$ cat src/rtl/ras_ctrl_pkg.sv
// Shared configuration and type packages for the fetch-side RAS controller.
// MAX_IDS must match the checkpoint FIFO depth of the ras block.
package taiga_config;
  localparam int MAX_IDS = 8;
endpackage

package taiga_types;
  typedef enum logic [1:0] {NONE, PUSH, POP, POP_PUSH} ras_action_t;
  typedef enum logic {RUN, RECOVER} fsm_t;

  localparam logic [6:0] JAL_T    = 7'b1101111;
  localparam logic [6:0] JALR_T   = 7'b1100111;
  localparam logic [6:0] BRANCH_T = 7'b1100011;

  localparam logic [4:0] LINK_X1 = 5'd1;
  localparam logic [4:0] LINK_X5 = 5'd5;

  function automatic logic is_link(input logic [4:0] r);
    return (r == LINK_X1) || (r == LINK_X5);
  endfunction
endpackage

$ cat src/rtl/ras_ctrl_if.sv
// Fetch-to-RAS control bus; ras_ctrl drives the strobes, the ras block returns the stack top.
interface ras_interface;
  logic        push;
  logic        pop;
  logic [31:0] new_addr;
  logic        branch_fetched;
  logic        branch_retired;
  logic [31:0] addr;

  modport master (output push, pop, new_addr, branch_fetched, branch_retired, input addr);
  modport slave  (input push, pop, new_addr, branch_fetched, branch_retired, output addr);
endinterface

$ cat src/rtl/ras_ctrl_decode.sv
// Combinational call/return classifier for 32-bit fetch words.
// RAS_CTRL_COROUTINE_EN selects pop+push for link-to-different-link JALR.
module ras_decode
  import taiga_types::*;
(
  input  logic [31:0]  instr,
  output ras_action_t  action,
  output logic         is_branch
);
  logic [6:0] opcode;
  logic [4:0] rd, rs1;
  logic       rd_link, rs1_link;
  logic       unused_instr;

  assign opcode       = instr[6:0];
  assign rd           = instr[11:7];
  assign rs1          = instr[19:15];
  assign rd_link      = is_link(rd);
  assign rs1_link     = is_link(rs1);
  assign unused_instr = ^{instr[31:20], instr[14:12]};

  always_comb begin
    action    = NONE;
    is_branch = 1'b0;
    case (opcode)
      JAL_T: begin
        is_branch = 1'b1;
        if (rd_link) action = PUSH;
      end
      JALR_T: begin
        is_branch = 1'b1;
        case ({rd_link, rs1_link})
          2'b01: action = POP;
          2'b10: action = PUSH;
          2'b11: begin
            if (rd == rs1) action = PUSH;
            else begin
`ifdef RAS_CTRL_COROUTINE_EN
              action = POP_PUSH;
`else
              action = PUSH;
`endif
            end
          end
          default: action = NONE;
        endcase
      end
      BRANCH_T: is_branch = 1'b1;
      default: ;
    endcase
  end
endmodule

$ cat src/rtl/ras_ctrl.sv
// Fetch-side RAS driver: decodes accepted words into push/pop strobes and
// bounds speculative branches in flight to the checkpoint FIFO depth.
module ras_ctrl
  import taiga_types::*;
  import taiga_config::*;
(
  input  logic               clk,
  input  logic               rst_n,
  input  logic               fetch_valid,
  output logic               fetch_ready,
  input  logic [31:0]        fetch_pc,
  input  logic [31:0]        fetch_instr,
  input  logic               branch_retire,
  input  logic               gc_fetch_flush,
  output logic               ret_valid,
  output logic [31:0]        ret_target,
  output logic               inflight_err,
  ras_interface.master       ras
);
  localparam int CNT_W = $clog2(MAX_IDS + 1);
  localparam logic [CNT_W-1:0] MAX_CNT = CNT_W'(MAX_IDS);

  fsm_t             state_q, state_d;
  logic [CNT_W-1:0] count_q, count_d;
  logic             err_q;
  ras_action_t      action;
  logic             is_branch;
  logic             blocked, full_stall, accept, retire_ok, inc, dec;

  ras_decode u_decode (
    .instr     (fetch_instr),
    .action    (action),
    .is_branch (is_branch)
  );

  // Flush cycle and the following recovery cycle both drop fetch and retires.
  always_comb begin
    state_d = state_q;
    blocked = 1'b0;
    case (state_q)
      RUN: begin
        if (gc_fetch_flush) begin
          state_d = RECOVER;
          blocked = 1'b1;
        end
      end
      RECOVER: begin
        state_d = RUN;
        blocked = 1'b1;
      end
      default: state_d = RUN;
    endcase
  end

  // A retire in the same cycle frees the slot the new branch needs.
  assign full_stall  = (count_q == MAX_CNT) && is_branch && !branch_retire;
  assign fetch_ready = rst_n && !blocked && !full_stall;
  assign accept      = fetch_valid && fetch_ready;
  assign retire_ok   = branch_retire && !blocked && (count_q != '0);
  assign inc         = accept && is_branch;
  assign dec         = retire_ok;

  assign ras.push           = accept && ((action == PUSH) || (action == POP_PUSH));
  assign ras.pop            = accept && ((action == POP)  || (action == POP_PUSH));
  assign ras.new_addr       = fetch_pc + 32'd4;
  assign ras.branch_fetched = inc;
  assign ras.branch_retired = retire_ok;
  assign ret_valid          = ras.pop;
  assign ret_target         = ras.addr;
  assign inflight_err       = err_q;

  always_comb begin
    count_d = count_q;
    if (blocked) count_d = '0;
    else begin
      case ({inc, dec})
        2'b10:   count_d = count_q + 1'b1;
        2'b01:   count_d = count_q - 1'b1;
        default: count_d = count_q;
      endcase
    end
  end

  always_ff @(posedge clk or negedge rst_n) begin
    if (!rst_n) begin
      state_q <= RUN;
      count_q <= '0;
      err_q   <= 1'b0;
    end else begin
      state_q <= state_d;
      count_q <= count_d;
      if (branch_retire && (count_q == '0)) err_q <= 1'b1;
    end
  end
endmodule

$ cat src/flat_wrapper.sv
// flat-port wrapper written by rule: the top's interface ports become plain ports
module ras_ctrl_flat import taiga_types::*; import taiga_config::*;
  (clk, rst_n, fetch_valid, fetch_ready, fetch_pc, fetch_instr, branch_retire, gc_fetch_flush, ret_valid, ret_target, inflight_err, ras_push, ras_pop, ras_new_addr, ras_branch_fetched, ras_branch_retired, ras_addr);
  ras_interface ras_i ();
  input  logic clk;
  input  logic rst_n;
  input  logic fetch_valid;
  output logic fetch_ready;
  input  logic [31:0] fetch_pc;
  input  logic [31:0] fetch_instr;
  input  logic branch_retire;
  input  logic gc_fetch_flush;
  output logic ret_valid;
  output logic [31:0] ret_target;
  output logic inflight_err;
  output wire logic [$bits(ras_i.push)-1:0] ras_push;
  output wire logic [$bits(ras_i.pop)-1:0] ras_pop;
  output wire logic [$bits(ras_i.new_addr)-1:0] ras_new_addr;
  output wire logic [$bits(ras_i.branch_fetched)-1:0] ras_branch_fetched;
  output wire logic [$bits(ras_i.branch_retired)-1:0] ras_branch_retired;
  input wire logic [$bits(ras_i.addr)-1:0] ras_addr;
  assign ras_push = ras_i.push;
  assign ras_pop = ras_i.pop;
  assign ras_new_addr = ras_i.new_addr;
  assign ras_branch_fetched = ras_i.branch_fetched;
  assign ras_branch_retired = ras_i.branch_retired;
  assign ras_i.addr = ras_addr;
  ras_ctrl u_core (.clk(clk), .rst_n(rst_n), .fetch_valid(fetch_valid), .fetch_ready(fetch_ready), .fetch_pc(fetch_pc), .fetch_instr(fetch_instr), .branch_retire(branch_retire), .gc_fetch_flush(gc_fetch_flush), .ret_valid(ret_valid), .ret_target(ret_target), .inflight_err(inflight_err), .ras(ras_i));
endmodule
$ cat config.mk
export PLATFORM = asap7
export DESIGN_NAME = ras_ctrl_flat
export DESIGN_NICKNAME = d
export VERILOG_FILES = /design/src/rtl/ras_ctrl_pkg.sv /design/src/rtl/ras_ctrl_if.sv /design/src/rtl/ras_ctrl_decode.sv /design/src/rtl/ras_ctrl.sv /design/src/flat_wrapper.sv
export SDC_FILE = /design/constraint.sdc
export NUM_CORES = 1
export LEC_CHECK = 0
export ABC_AREA = 1
export BUFFER_PORTS_ARGS = -buffer_cell BUFx4_ASAP7_75t_R
export CORE_AREA = 3 3 10.9 11.1
export CORNER = TC
export CTS_BUF_LIST = BUFx8_ASAP7_75t_R
export DETAILED_ROUTE_END_ITERATION = 10
export DIE_AREA = 0 0 13.9 14.1
export PLACE_DENSITY = 0.76
export SYNTH_ARGS = -nofsm -noshare
export SYNTH_HDL_FRONTEND = slang
export SYNTH_SLANG_ARGS = --single-unit
$ cat constraint.sdc
# times in ps, capacitances in fF
create_clock -name clk -period 350 [get_ports clk]
set_input_delay 35 -clock clk [delete_from_list [all_inputs] [get_ports clk]]
set_output_delay 35 -clock clk [all_outputs]
set_load 2 [all_outputs]
; Yosys cells after proc, flatten, opt, wreduce, memory -nomap -nowiden
; Index checks and enable logic that the tools add are counted.
[classes]
n_mux = 9
add_sub_neg = 3
reduce_logical = 23
bitwise_logic = 1
eq_ne = 16
[op_table]
columns = operator, count
row1 = "adder 32 x 3 -> 32 bit, second input constant", 1
row2 = "== test 7 bit, second input constant", 3
row3 = logical AND 1 bit, 11
row4 = "== test 2 bit, second input constant", 5
row5 = "== test 5 x 1 -> 1 bit, second input constant", 2
row6 = "== test 5 x 3 -> 1 bit, second input constant", 2
row7 = one-hot mux 2 bit (2 select lines), 2
row8 = one-hot mux 4 bit (2 select lines), 1
row9 = "== test 2 x 1 -> 1 bit, second input constant", 3
row10 = "adder 4 x 1 -> 4 bit, second input constant", 1
row11 = "== test 4 bit, second input constant", 1
row12 = logical NOT 4 bit, 1
row13 = logical OR 1 bit, 4
row14 = 2-to-1 mux 4 bit, 1
row15 = one-hot mux 1 bit (2 select lines), 2
row16 = nonzero test 4 bit, 1
row17 = "subtractor 4 x 1 -> 4 bit, second input constant", 1
row18 = logical NOT 1 bit, 3
row19 = 2-to-1 mux 1 bit, 3
row20 = nonzero test 3 bit, 1
row21 = OR reduction 3 bit, 1
row22 = OR reduction 2 bit, 1
row23 = NOT 1 bit, 1
[word_totals]
output_inout_bits = 71
wordCells = 55
reg_bits = 6

; Depth between registers and ports, before layout
; Gate-level depths: netlist (run 1).
[logic_depth]
depth_word = 12
ltp_mapped = 12
depth_no_buf = 12

; Hierarchy
; Synthesis (run 1) repeated with hierarchy kept, for this count alone.
[unflattened]
cells_unflattened = 209
hier_area_um2 = 22.614
[modules_own_cells]
columns = mod, n_inst, seq_area_each_um2, cells_each, area_per_inst_um2
row1 = ras_ctrl, 1, 2.274, 190, 20.543
row2 = ras_decode, 1, 0.000, 19, 2.070

; Worst setup path before layout (run 1)
; No wires, ideal clock.
[synth_timing]
path_type = reg-to-reg
startpoint = reg u_core.count_q[1]
endpoint = reg u_core.count_q[2]
stages_incl_launch_ff = 12
path_slack_ps = -13.9
arrival_time_ps = 335.8
cell_sequence = DFFASRHQNx1 > AND3x1 > AND2x2 > OR3x1 > INVx1 > AND2x2 > INVx1 > FAx1 > XOR2x2 > AO21x1 > AO21x1 > OAI21x1
[synth_between]
word_cells_on_any_way = 16
[synth_lines]
columns = element, line
row1 = "start, declared", ras_ctrl.sv:24  ; logic [CNT_W-1:0] count_q, count_d;
row2 = "start signal, assigned", ras_ctrl.sv:91  ; count_q <= count_d;
row3 = nonzero test 4 bit (*), ras_ctrl.sv:59  ; assign retire_ok = branch_retire && !blocked && (count_q != '0);
row4 = logical AND 1 bit (*), ras_ctrl.sv:59
row5 = named net ras_branch_retired, flat_wrapper.sv:20  ; output wire logic [$bits(ras_i.branch_retired)-1:0] ras_branch_retired;
row6 = == test 2 x 1 -> 1 bit / == test 2 bit (equally long branches), ras_ctrl.sv:76  ; case ({inc, dec})
row7 = one-hot mux 4 bit (2 select lines), ras_ctrl.sv:76
row8 = 2-to-1 mux 4 bit, ras_ctrl.sv:74  ; if (blocked) count_d = '0;
; The timed path passes the listed nets; every way through them passes the cells marked *.
; A chain may end at the register's enable or synchronous reset.

; Worst setup path in the final report (run 1)
[layout_timing]
startpoint = in fetch_pc[2]
endpoint = out ras_new_addr[25]
[layout_between]
elab_chain_len = 1
[layout_rtl]
columns = element, line
row1 = "start, declared", flat_wrapper.sv:9  ; input logic [31:0] fetch_pc;
row2 = adder 32 x 3 -> 32 bit, ras_ctrl.sv:65  ; assign ras.new_addr = fetch_pc + 32'd4;
row3 = "end, declared", flat_wrapper.sv:18  ; output wire logic [$bits(ras_i.new_addr)-1:0] ras_new_addr;
; No other way between the ends.

==> flow_summary.ini, run 1 <==
[final_layout]
area_delta_synth_final_pct = 45.8
diodes = 0
final_util_pct = 48.5
seq_area_sq_um = 2.27
multi_input_area_sq_um = 14.0
layout-drive-gt1-share_pct = 56.3
n_fill_cell = 323
final_net_count = 358

[setup_path]
r2r-start = u_core.state_q$_DFF_PN0_
endpoint_kind = output pin
cp_slowest_cell = XNOR2x2
worstSetupPathType = primary input to output pin
r2r_end = u_core.count_q[2]$_DFFE_PN0P_
reg2reg_setup_slack_ps = 22
critPathMaxFanout = 8
worstPathArrival_ps = 297
required_ps = 315
startpoint_type = primary input
path_common_cell = NOR3x2
max_stage_delay_ps = 37
path_cells = BUFx4, NAND2x2, NOR3x2, NAND3x2, NOR3x2, NAND3x2, NOR3x2, NAND2x1, XNOR2x2, BUFx4
ff2ff_path_depth = 12

[timing]
fmax_mhz = 3010
rsz0062_at_grt = false
max-slew-margin-rel_pct = 83.5
finalHoldViolCount = 0
setup_viol_count_final = 0
slew_viol_final = 0
setup_slack_ps = 17.7
fin_skew_ps = 0.623
min_period_over_period_pct = 95.0
fin_setup_tns_ps = 0
final.min_clock_period_ps = 332
worst_pin_slew_ps = 52.9

[yosys]
synth_top_area_share_pct = 12.5
synth_area_sq_um = 20.4
ys_ff_latch = 6
ys_top_cells_by_area = BUFx2, XOR2x2, DFFASRHQNx1, INVx1, AND2x2
synth_commonest_cells = BUFx2, INVx1, XOR2x2
ys.flop_type = DFFASRHQNx1
ys_seq_area_share_pct = 11.2
synth_most_common_cell = BUFx2
yosys_warnings = 1
yosysTopAreaCell = BUFx2
synthCells = 188
synth_area_per_cell_sq_um = 0.108
synthDistinctLibCells = 31
synthArstFlopShare_pct = 100

[routing]
wirelength_um = 628
first_pass_iters = 4
ant_nets = 0
via_per_inst = 5.50
m2Wirelength_um = 194
vias = 1716
route.m4.wl_um = 125
routedWlPerCell_um = 2.01
drt_iter0_drc = 29
route.m3.wl_um = 202
drc_errors = 0

[placement]
pre_cts_ws_ps = 16.1
globalplace.congestion = 0.525
portBuffers = 86
hpwlAfterDp_um = 592

[global_routing]
grt_pass1_wl_um = 913
grt_usage_pct = 3.78
grt_max_degree = 9
grt_overflow = 0
grt_pass1_vias = 1668

[floorplan]
die_w_um = 13.9
row_count = 29
start_util_pct = 33.2
io_pins = 172
dieHeight_um = 14.1
die_area_sq_um = 196
core_sq_um = 61.3

[cts]
clockRootBuffer = BUFx8
cts_tree = done
clock-sinks = 6
ctsLongestPathBuffers = 2
clock_latency_ps = 41
cts-buffers-inserted = 3
post_cts_resized = 0
htree_levels = 1
path_clk_slew_ps = 10

[status]
status = complete, no violations

[run]
cap_viol_max_count = 0

[pwr]
leakage_nw = 25.6
ir_worst_vdd_v = 0.00114
power_mw = 0.134
power_density_nw_per_um2 = 4520

[worst_hold_path]
hp-class = primary input to asynchronous set/reset pin
critical path: cells and delay by family:
| family | cells | cell delay [ps] |
|---|---|---|
| xor gates and xnor gates | 1 | 37 |
| buffers and inverters | 2 | 53 |
| and+or+nand+nor | 7 | 168 |
state kept, by name, indices dropped and copies added (netlist names):
signal and count:
u_core.count_q 4, u_core.inflight_err 1, u_core.state_q 1
repair_timing:
| item | CTS | global route |
|---|---|---|
| hold buffers | 1 | 0 |
| setup buffers | 0 | 0 |
| hold endpoints to repair | 6 | 0 |
| setup endpoints to repair | 0 | 0 |
layout make-up:
cell class                 instances  area share [%]
clock buffer                       3            1.77
multi-input combinational        111            47.2
timing repair buffer              93            31.5
tap                               58            5.69
sequential                         6            7.65
tie                                6           0.883
inverter                          35            5.30
through the flow:
step | hold slack (ps) | instances | area (sq um)
CTS | 6.63 | 312 | 29.7
finish | 6.93 | 312 | 29.7
detailed placement | 35.9 | 308 | 29.1
global placement | 35.8 | 308 | 29.1
global route | 7.05 | 312 | 29.7
floorplan | 13.8 | 193 | 20.7
how the worst max path moves through the flow:
stage | startpoint | endpoint | slack [ps] | cells past startpoint
after global routing | fetch_pc[3] | ras_new_addr[28] | 3 | 10
after CTS | fetch_pc[3] | ras_new_addr[25] | 16 | 10
after detailed placement | fetch_pc[3] | ras_new_addr[25] | 16 | 10
after global placement | fetch_pc[3] | ras_new_addr[25] | 18 | 10
after floorplan | u_core.count_q[1]$_DFFE_PN0P_ | u_core.count_q[2]$_DFFE_PN0P_ | 0.9 | 10
final | fetch_pc[2] | ras_new_addr[25] | 18 | 10
layout by cell type, fill, tap and decap left out:
| cell type | n |
|---|---|
| NOR2x1 | 9 |
| AND3x1 | 6 |
| BUFx3 | 6 |
| INVx2 | 3 |
| OAI22x1 | 1 |
| NAND2x2 | 4 |
| BUFx4 | 86 |
| XNOR2x2 | 3 |
| AND5x1 | 1 |
| AND2x4 | 1 |
| OR4x1 | 3 |
| OR3x1 | 1 |
| FAx1 | 1 |
| NAND3x2 | 2 |
| NOR2x2 | 1 |
| NAND2x1 | 12 |
| XOR2x2 | 15 |
| AND2x2 | 11 |
| TIEHIx1 | 6 |
| OA211x2 | 1 |
| XNOR2x1 | 2 |
| AO21x1 | 6 |
| AOI21x1 | 8 |
| INVx1 | 32 |
| OAI21x1 | 1 |
| BUFx8 | 3 |
| DFFASRHQNx1 | 6 |
| XOR2x1 | 3 |
| NOR3x1 | 2 |
| BUFx2 | 1 |
| AND4x1 | 6 |
| NOR3x2 | 3 |
| OA21x2 | 2 |
| OR4x2 | 1 |
| NAND3x1 | 5 |
power breakdown:
| group | total [mW] | switching (mW) | internal (mW) |
|---|---|---|---|
| combinational | 0.0780 | 0.0352 | 0.0428 |
| clock | 0.0378 | 0.00893 | 0.0289 |
| sequential | 0.0186 | 0.00121 | 0.0174 |
layer usage:
| metal | track usage, % | up-vias | part of all wire, % |
|---|---|---|---|
| M1 | - | 667 | - |
| M2 | 6.72 | 787 | 31 |
| M3 | 5.38 | 139 | 32 |
| M4 | 3.49 | 101 | 20 |
| M5 | 3.47 | 22 | 16 |
| M6 | 0.216 | 0 | 0.32 |
| M7 | 0 | - | 0 |
logic make-up (layout without fill, tap and decap cells):
logic type | count (synthesis) | after routing | synth area share (%)
buffers and inverters | 70 | 131 | 20.1
AND/OR/NAND/NOR | 68 | 68 | 39.1
XOR/XNOR | 23 | 23 | 18.5
AO/OA/AOI/OAI | 19 | 19 | 10.0
flip-flops | 6 | 6 | 11.2
adder cells (fa/ha/maj) | 1 | 1 | 1.00
other | 1 | 6 | 0.215
No activity file was read; power rests on OpenSTA's default activity.
==> run 2: changes to the inputs <==
CORE_AREA = 3 3 10.2 10.4   (was 3 3 10.9 11.1)
DIE_AREA = 0 0 13.2 13.4   (was 0 0 13.9 14.1)
PLACE_DENSITY = 0.85   (was 0.76)
clock period = 393 ps   (was 350 ps; I/O delays follow)
==> run 2 against run 1 <==
Effect of this change:
- combinational power shrank 11%
- core utilization rose by 9.9 points
- non-clock buffer count fell by 3
- via count fell by 0.47%
- sequential share of layout area rose by 0.14 points
==> flow_summary.ini, run 2 (same netlist as run 1, synthesis figures left out) <==
[timing]
setup_viol_count_final = 0
fin_setup_tns_ps = 0
slew_viol_final = 0
worst_pin_slew_ps = 52.5
rsz0062_at_grt = false
finalHoldViolCount = 0
fin_skew_ps = 0.696
min_period_over_period_pct = 93.2
fmax_mhz = 2730
final.min_clock_period_ps = 366
max-slew-margin-rel_pct = 83.6

[run]
cap_viol_max_count = 0

[setup_path]
path_buf_inv = 2
startpoint_type = primary input
cp_slowest_cell = XNOR2x2
reg2reg_setup_slack_ps = 41
path_common_cell = NOR3x2
path_cells = BUFx4, NAND2x2, NOR3x2, NAND3x2, NOR3x2, NAND3x2, NOR3x2, NAND2x1, XNOR2x2, BUFx4
ff2ff_path_depth = 12
worstPathArrival_ps = 327
endpoint_kind = output pin
crit_end = ras_new_addr[25]
r2r_end = u_core.count_q[2]$_DFFE_PN0P_
r2r-start = u_core.state_q$_DFF_PN0_
worstSetupPathType = primary input to output pin
path_depth = 10
max_stage_delay_ps = 37
critPathTopFamily = simple AND/OR/NAND/NOR gates
critPathMaxFanout = 8
required_ps = 354
cp-startpoint = fetch_pc[3]

[final_layout]
final_cell_mix = BUFx4, INVx1, XOR2x2, AND2x2, NAND2x1
area_delta_synth_final_pct = 43.3
layout-drive-gt1-share_pct = 55.0
diodes = 0
largest_register = u_core.count_q
largest_register_ffs = 4
final_util_pct = 58.4
fin_area_sq_um = 29.2
final_net_count = 355
final_common_cell = BUFx4
n_fill_cell = 259

[floorplan]
die_w_um = 13.2
core_sq_um = 50.0
die_area_sq_um = 177
io_pins = 172
row_count = 26
dieHeight_um = 13.4
start_util_pct = 40.7

[routing]
drc_errors = 0
ant_nets = 0
vias = 1708
wirelength_um = 632
via_per_inst = 5.64
drt_iter0_drc = 19
first_pass_iters = 2
routedWlPerCell_um = 2.09

[placement]
hpwlAfterDp_um = 598
globalplace.congestion = 0.536
portBuffers = 86
place_area_sq_um = 28.6

[pwr]
power_switching_share_pct = 33.5
p_clk_share_pct = 27.5
comb_power_share_pct = 58.4
switching_power_mw = 0.0399
power_density_nw_per_um2 = 4070
leakage_nw = 24.8
ir_worst_vdd_v = 0.000835
power_mw = 0.119
p_int_mw = 0.0790
pwr-share-seq_pct = 14.1

[cts]
clockRootBuffer = BUFx8
clock-sinks = 6
cts-buffers-inserted = 3
htree_levels = 1
cts_setup_buffers = 0
clock_latency_ps = 41
cts_tree = done
path_clk_slew_ps = 9
ctsLongestPathBuffers = 2

[global_routing]
grt_overflow = 0
grt_pass1_wl_um = 931
grt_max_degree = 9
grt_pass1_vias = 1745
grt_usage_pct = 4.23

[status]
status = complete, no violations

[worst_hold_path]
hp-class = primary input to asynchronous set/reset pin
## run 2: cell types whose count changed in the layout (fill, tap and decap cells not counted), sizes merged
cell	change
BUF	-3
## run 2: final cells by class
cell class	count	area (sq um)	share of cell area, %
Tap cell	52	1.52	5.19
Clock buffer	3	0.525	1.80
Sequential cell	6	2.27	7.79
Inverter	35	1.55	5.29
Tie cell	6	0.262	0.899
Timing Repair Buffer	90	9.11	31.2
Multi-Input combinational cell	111	14.0	47.8
## run 2: how the worst min path moves through the flow
stage | from | endpoint | slack, ps
floorplan | rst_n | u_core.count_q[0]$_DFFE_PN0P_ | 18
global placement | rst_n | u_core.count_q[2]$_DFFE_PN0P_ | 40
detailed placement | rst_n | u_core.count_q[0]$_DFFE_PN0P_ | 40
CTS | rst_n | u_core.count_q[0]$_DFFE_PN0P_ | 12
global route | rst_n | u_core.count_q[2]$_DFFE_PN0P_ | 12
finish | rst_n | u_core.count_q[2]$_DFFE_PN0P_ | 12
## run 2: worst register-to-register path, stage delays in order (launching register included)
cell	delay, ps
DFFASRHQNx1	59
INVx1	13
NOR2x1	19
AND2x2	27
INVx1	8
OR4x1	49
AND2x2	34
INVx1	16
FAx1	20
XOR2x2	32
AO21x1	22
AO21x1	24
OAI21x1	10
## run 2: timing repair
| action | in CTS | in global routing |
|---|---|---|
| endpoints found under the hold margin | 6 | 0 |
| resized for setup | 0 | 0 |
| hold buffers | 1 | 0 |
| endpoints found under the setup margin | 0 | 0 |
## run 2: routing by layer
metal	GRT usage, %	wire, um	vias up
M7	0	0	-
M1	-	-	663
M3	6.68	229	126
M4	3.31	101	98
M6	0.441	5	0
M2	7.21	194	801
M5	3.82	102	20
## run 2: power by group through the flow
stage          Combinational [mW]  Sequential [mW]  Clock (mW)
4_1_cts                    0.0702           0.0167      0.0326
2_1_floorplan              0.0432           0.0190           0
5_1_grt                    0.0729           0.0169      0.0336
6_report                   0.0694           0.0168      0.0327
3_3_place_gp               0.0690           0.0167           0
3_5_place_dp               0.0699           0.0169           0
## run 2: stage by stage
stage / hold WS [ps] / setup slack (ps) / std cells
after floorplan: 18.1 / 29.1 / 193
final: 12.1 / 26.8 / 303
after global placement: 39.9 / 28.7 / 299
after detailed placement: 40.1 / 25.7 / 299
after global routing: 12.0 / 15.3 / 303
after CTS: 11.6 / 25.7 / 303
==> run 3: changes to the inputs <==
BUFFER_PORTS_ARGS = -buffer_cell BUFx2_ASAP7_75t_R   (was -buffer_cell BUFx4_ASAP7_75t_R)
==> run 3 against run 2 <==
Effect of this change:
- non-clock buffer count stayed put
- via count shrank 1.5%
- register-to-register slack is essentially flat
- hold slack got worse by 3.1 ps
- total power fell by 6.6%
- largest cell class unchanged
==> flow_summary.ini, run 3 (same netlist as run 1, synthesis figures left out) <==
[floorplan]
start_util_pct = 40.7
io_pins = 172
die_area_sq_um = 177
core_sq_um = 50.0
die_w_um = 13.2
dieHeight_um = 13.4
row_count = 26

[cts]
cts_tree = done
htree_levels = 1
path_clk_slew_ps = 10
ctsLongestPathBuffers = 2
post_cts_resized = 0
clock_latency_ps = 42
clockRootBuffer = BUFx8
clock-sinks = 6
cts-buffers-inserted = 3

[setup_path]
r2r-start = u_core.state_q$_DFF_PN0_
endpoint_kind = output pin
reg2reg_setup_slack_ps = 41
path_common_cell = NOR3x2
worstPathArrival_ps = 320
required_ps = 354
startpoint_type = primary input
path_cells = BUFx2, NAND2x2, NOR3x2, NAND3x2, NOR3x2, NAND3x2, NOR3x2, NAND2x1, XNOR2x2, BUFx2
r2r_end = u_core.count_q[2]$_DFFE_PN0P_
critPathMaxFanout = 8
ff2ff_path_depth = 12
cp_slowest_cell = XNOR2x2
max_stage_delay_ps = 37
worstSetupPathType = primary input to output pin

[routing]
m2Wirelength_um = 187
route.m4.wl_um = 101
first_pass_iters = 2
ant_nets = 0
via_per_inst = 5.55
drc_errors = 0
routedWlPerCell_um = 2.03
wirelength_um = 615
vias = 1682
route.m3.wl_um = 218
drt_iter0_drc = 29

[final_layout]
layout-drive-gt1-share_pct = 55.0
final_cell_mix = BUFx2, INVx1, XOR2x2, AND2x2, NAND2x1
fin_area_sq_um = 26.7
final_net_count = 355
largest_register = u_core.count_q
largest_register_ffs = 4
final_common_cell = BUFx2
area_delta_synth_final_pct = 31.0
diodes = 0

[timing]
finalHoldViolCount = 0
setup_viol_count_final = 0
worst_pin_slew_ps = 52.2
holdWs_ps = 9.03
fin_skew_ps = 1.13
min_period_over_period_pct = 91.4
max-slew-margin-rel_pct = 83.7
fin_setup_tns_ps = 0
slew_viol_final = 0
fmax_mhz = 2780
rsz0062_at_grt = false
final.min_clock_period_ps = 359

[placement]
globalplace.congestion = 0.522
place_area_sq_um = 26.1
hpwlAfterDp_um = 578
portBuffers = 86

[run]
cap_viol_max_count = 0

[worst_hold_path]
hp-class = primary input to asynchronous set/reset pin

[global_routing]
grt_max_degree = 9
grt_usage_pct = 4.13
grt_pass1_wl_um = 921
grt_overflow = 0
grt_pass1_vias = 1745

[pwr]
power_density_nw_per_um2 = 4160
ir_worst_vdd_v = 0.00112
leakage_nw = 20.1

[status]
status = complete, no violations
run 3: cell count changes in the layout (fill, tap and decap cells not counted):
cell   delta
BUFx2    +86
BUFx4    -86
run 3: layer usage:
layer / up-vias / global-route usage [%] / share of wire, %
M7: - / 0 / 0
M6: 0 / 0.441 / 0.81
M5: 18 / 3.59 / 17
M4: 101 / 3.20 / 16
M3: 142 / 6.64 / 35
M2: 762 / 7.00 / 30
M1: 659 / - / -
run 3: stage by stage:
stage | power, mW | setup WS [ps] | cells | util [%]
3_5_place_dp | 0.0785 | 32.8 | 299 | 52.2
5_1_grt | 0.116 | 18.0 | 303 | 53.4
6_report | 0.111 | 33.6 | 303 | 53.4
2_1_floorplan | 0.0622 | 29.1 | 193 | -
3_3_place_gp | 0.0772 | 37.9 | 299 | 52.2
4_1_cts | 0.112 | 33.0 | 303 | 53.4
run 3: critical path: cells and delay by family:
family | cells | cell delay, ps
xor+xnor | 1 | 37
buf+inv | 2 | 43
simple gates | 7 | 195
run 3: repair_timing:
item / in CTS / in global routing
endpoints found under the setup margin: 0 / 0
setup buffers: 0 / 0
endpoints found under the hold margin: 6 / 0
hold buffers: 1 / 0
run 3: layout make-up:
cell class              instances  area [sq um]
repair buffers                 90          6.60
clock buffers                   3         0.525
tie cells                       6         0.262
multi-input cells             111          14.0
well taps                      52          1.52
inverters                      35          1.55
fillers                       256          23.3
flip-flops and latches          6          2.27
run 3: worst max-delay path by stage:
stage | depth (start not counted) | slack (ps) | from | end
final | 10 | 34 | fetch_pc[2] | ras_new_addr[25]
after global routing | 10 | 18 | fetch_pc[2] | ras_new_addr[25]
after CTS | 10 | 33 | fetch_pc[2] | ras_new_addr[25]
after detailed placement | 10 | 33 | fetch_pc[2] | ras_new_addr[25]
after global placement | 10 | 38 | fetch_pc[2] | ras_new_addr[25]
after floorplan | 11 | 29 | u_core.count_q[1]$_DFFE_PN0P_ | u_core.count_q[2]$_DFFE_PN0P_
run 3: power by group:
part / total [mW] / internal [mW] / switching (mW) / leakage (nW)
clock network: 0.0335 / 0.0257 / 0.00783 / 0.716
logic: 0.0609 / 0.0294 / 0.0315 / 18.4
registers: 0.0167 / 0.0155 / 0.00114 / 0.956
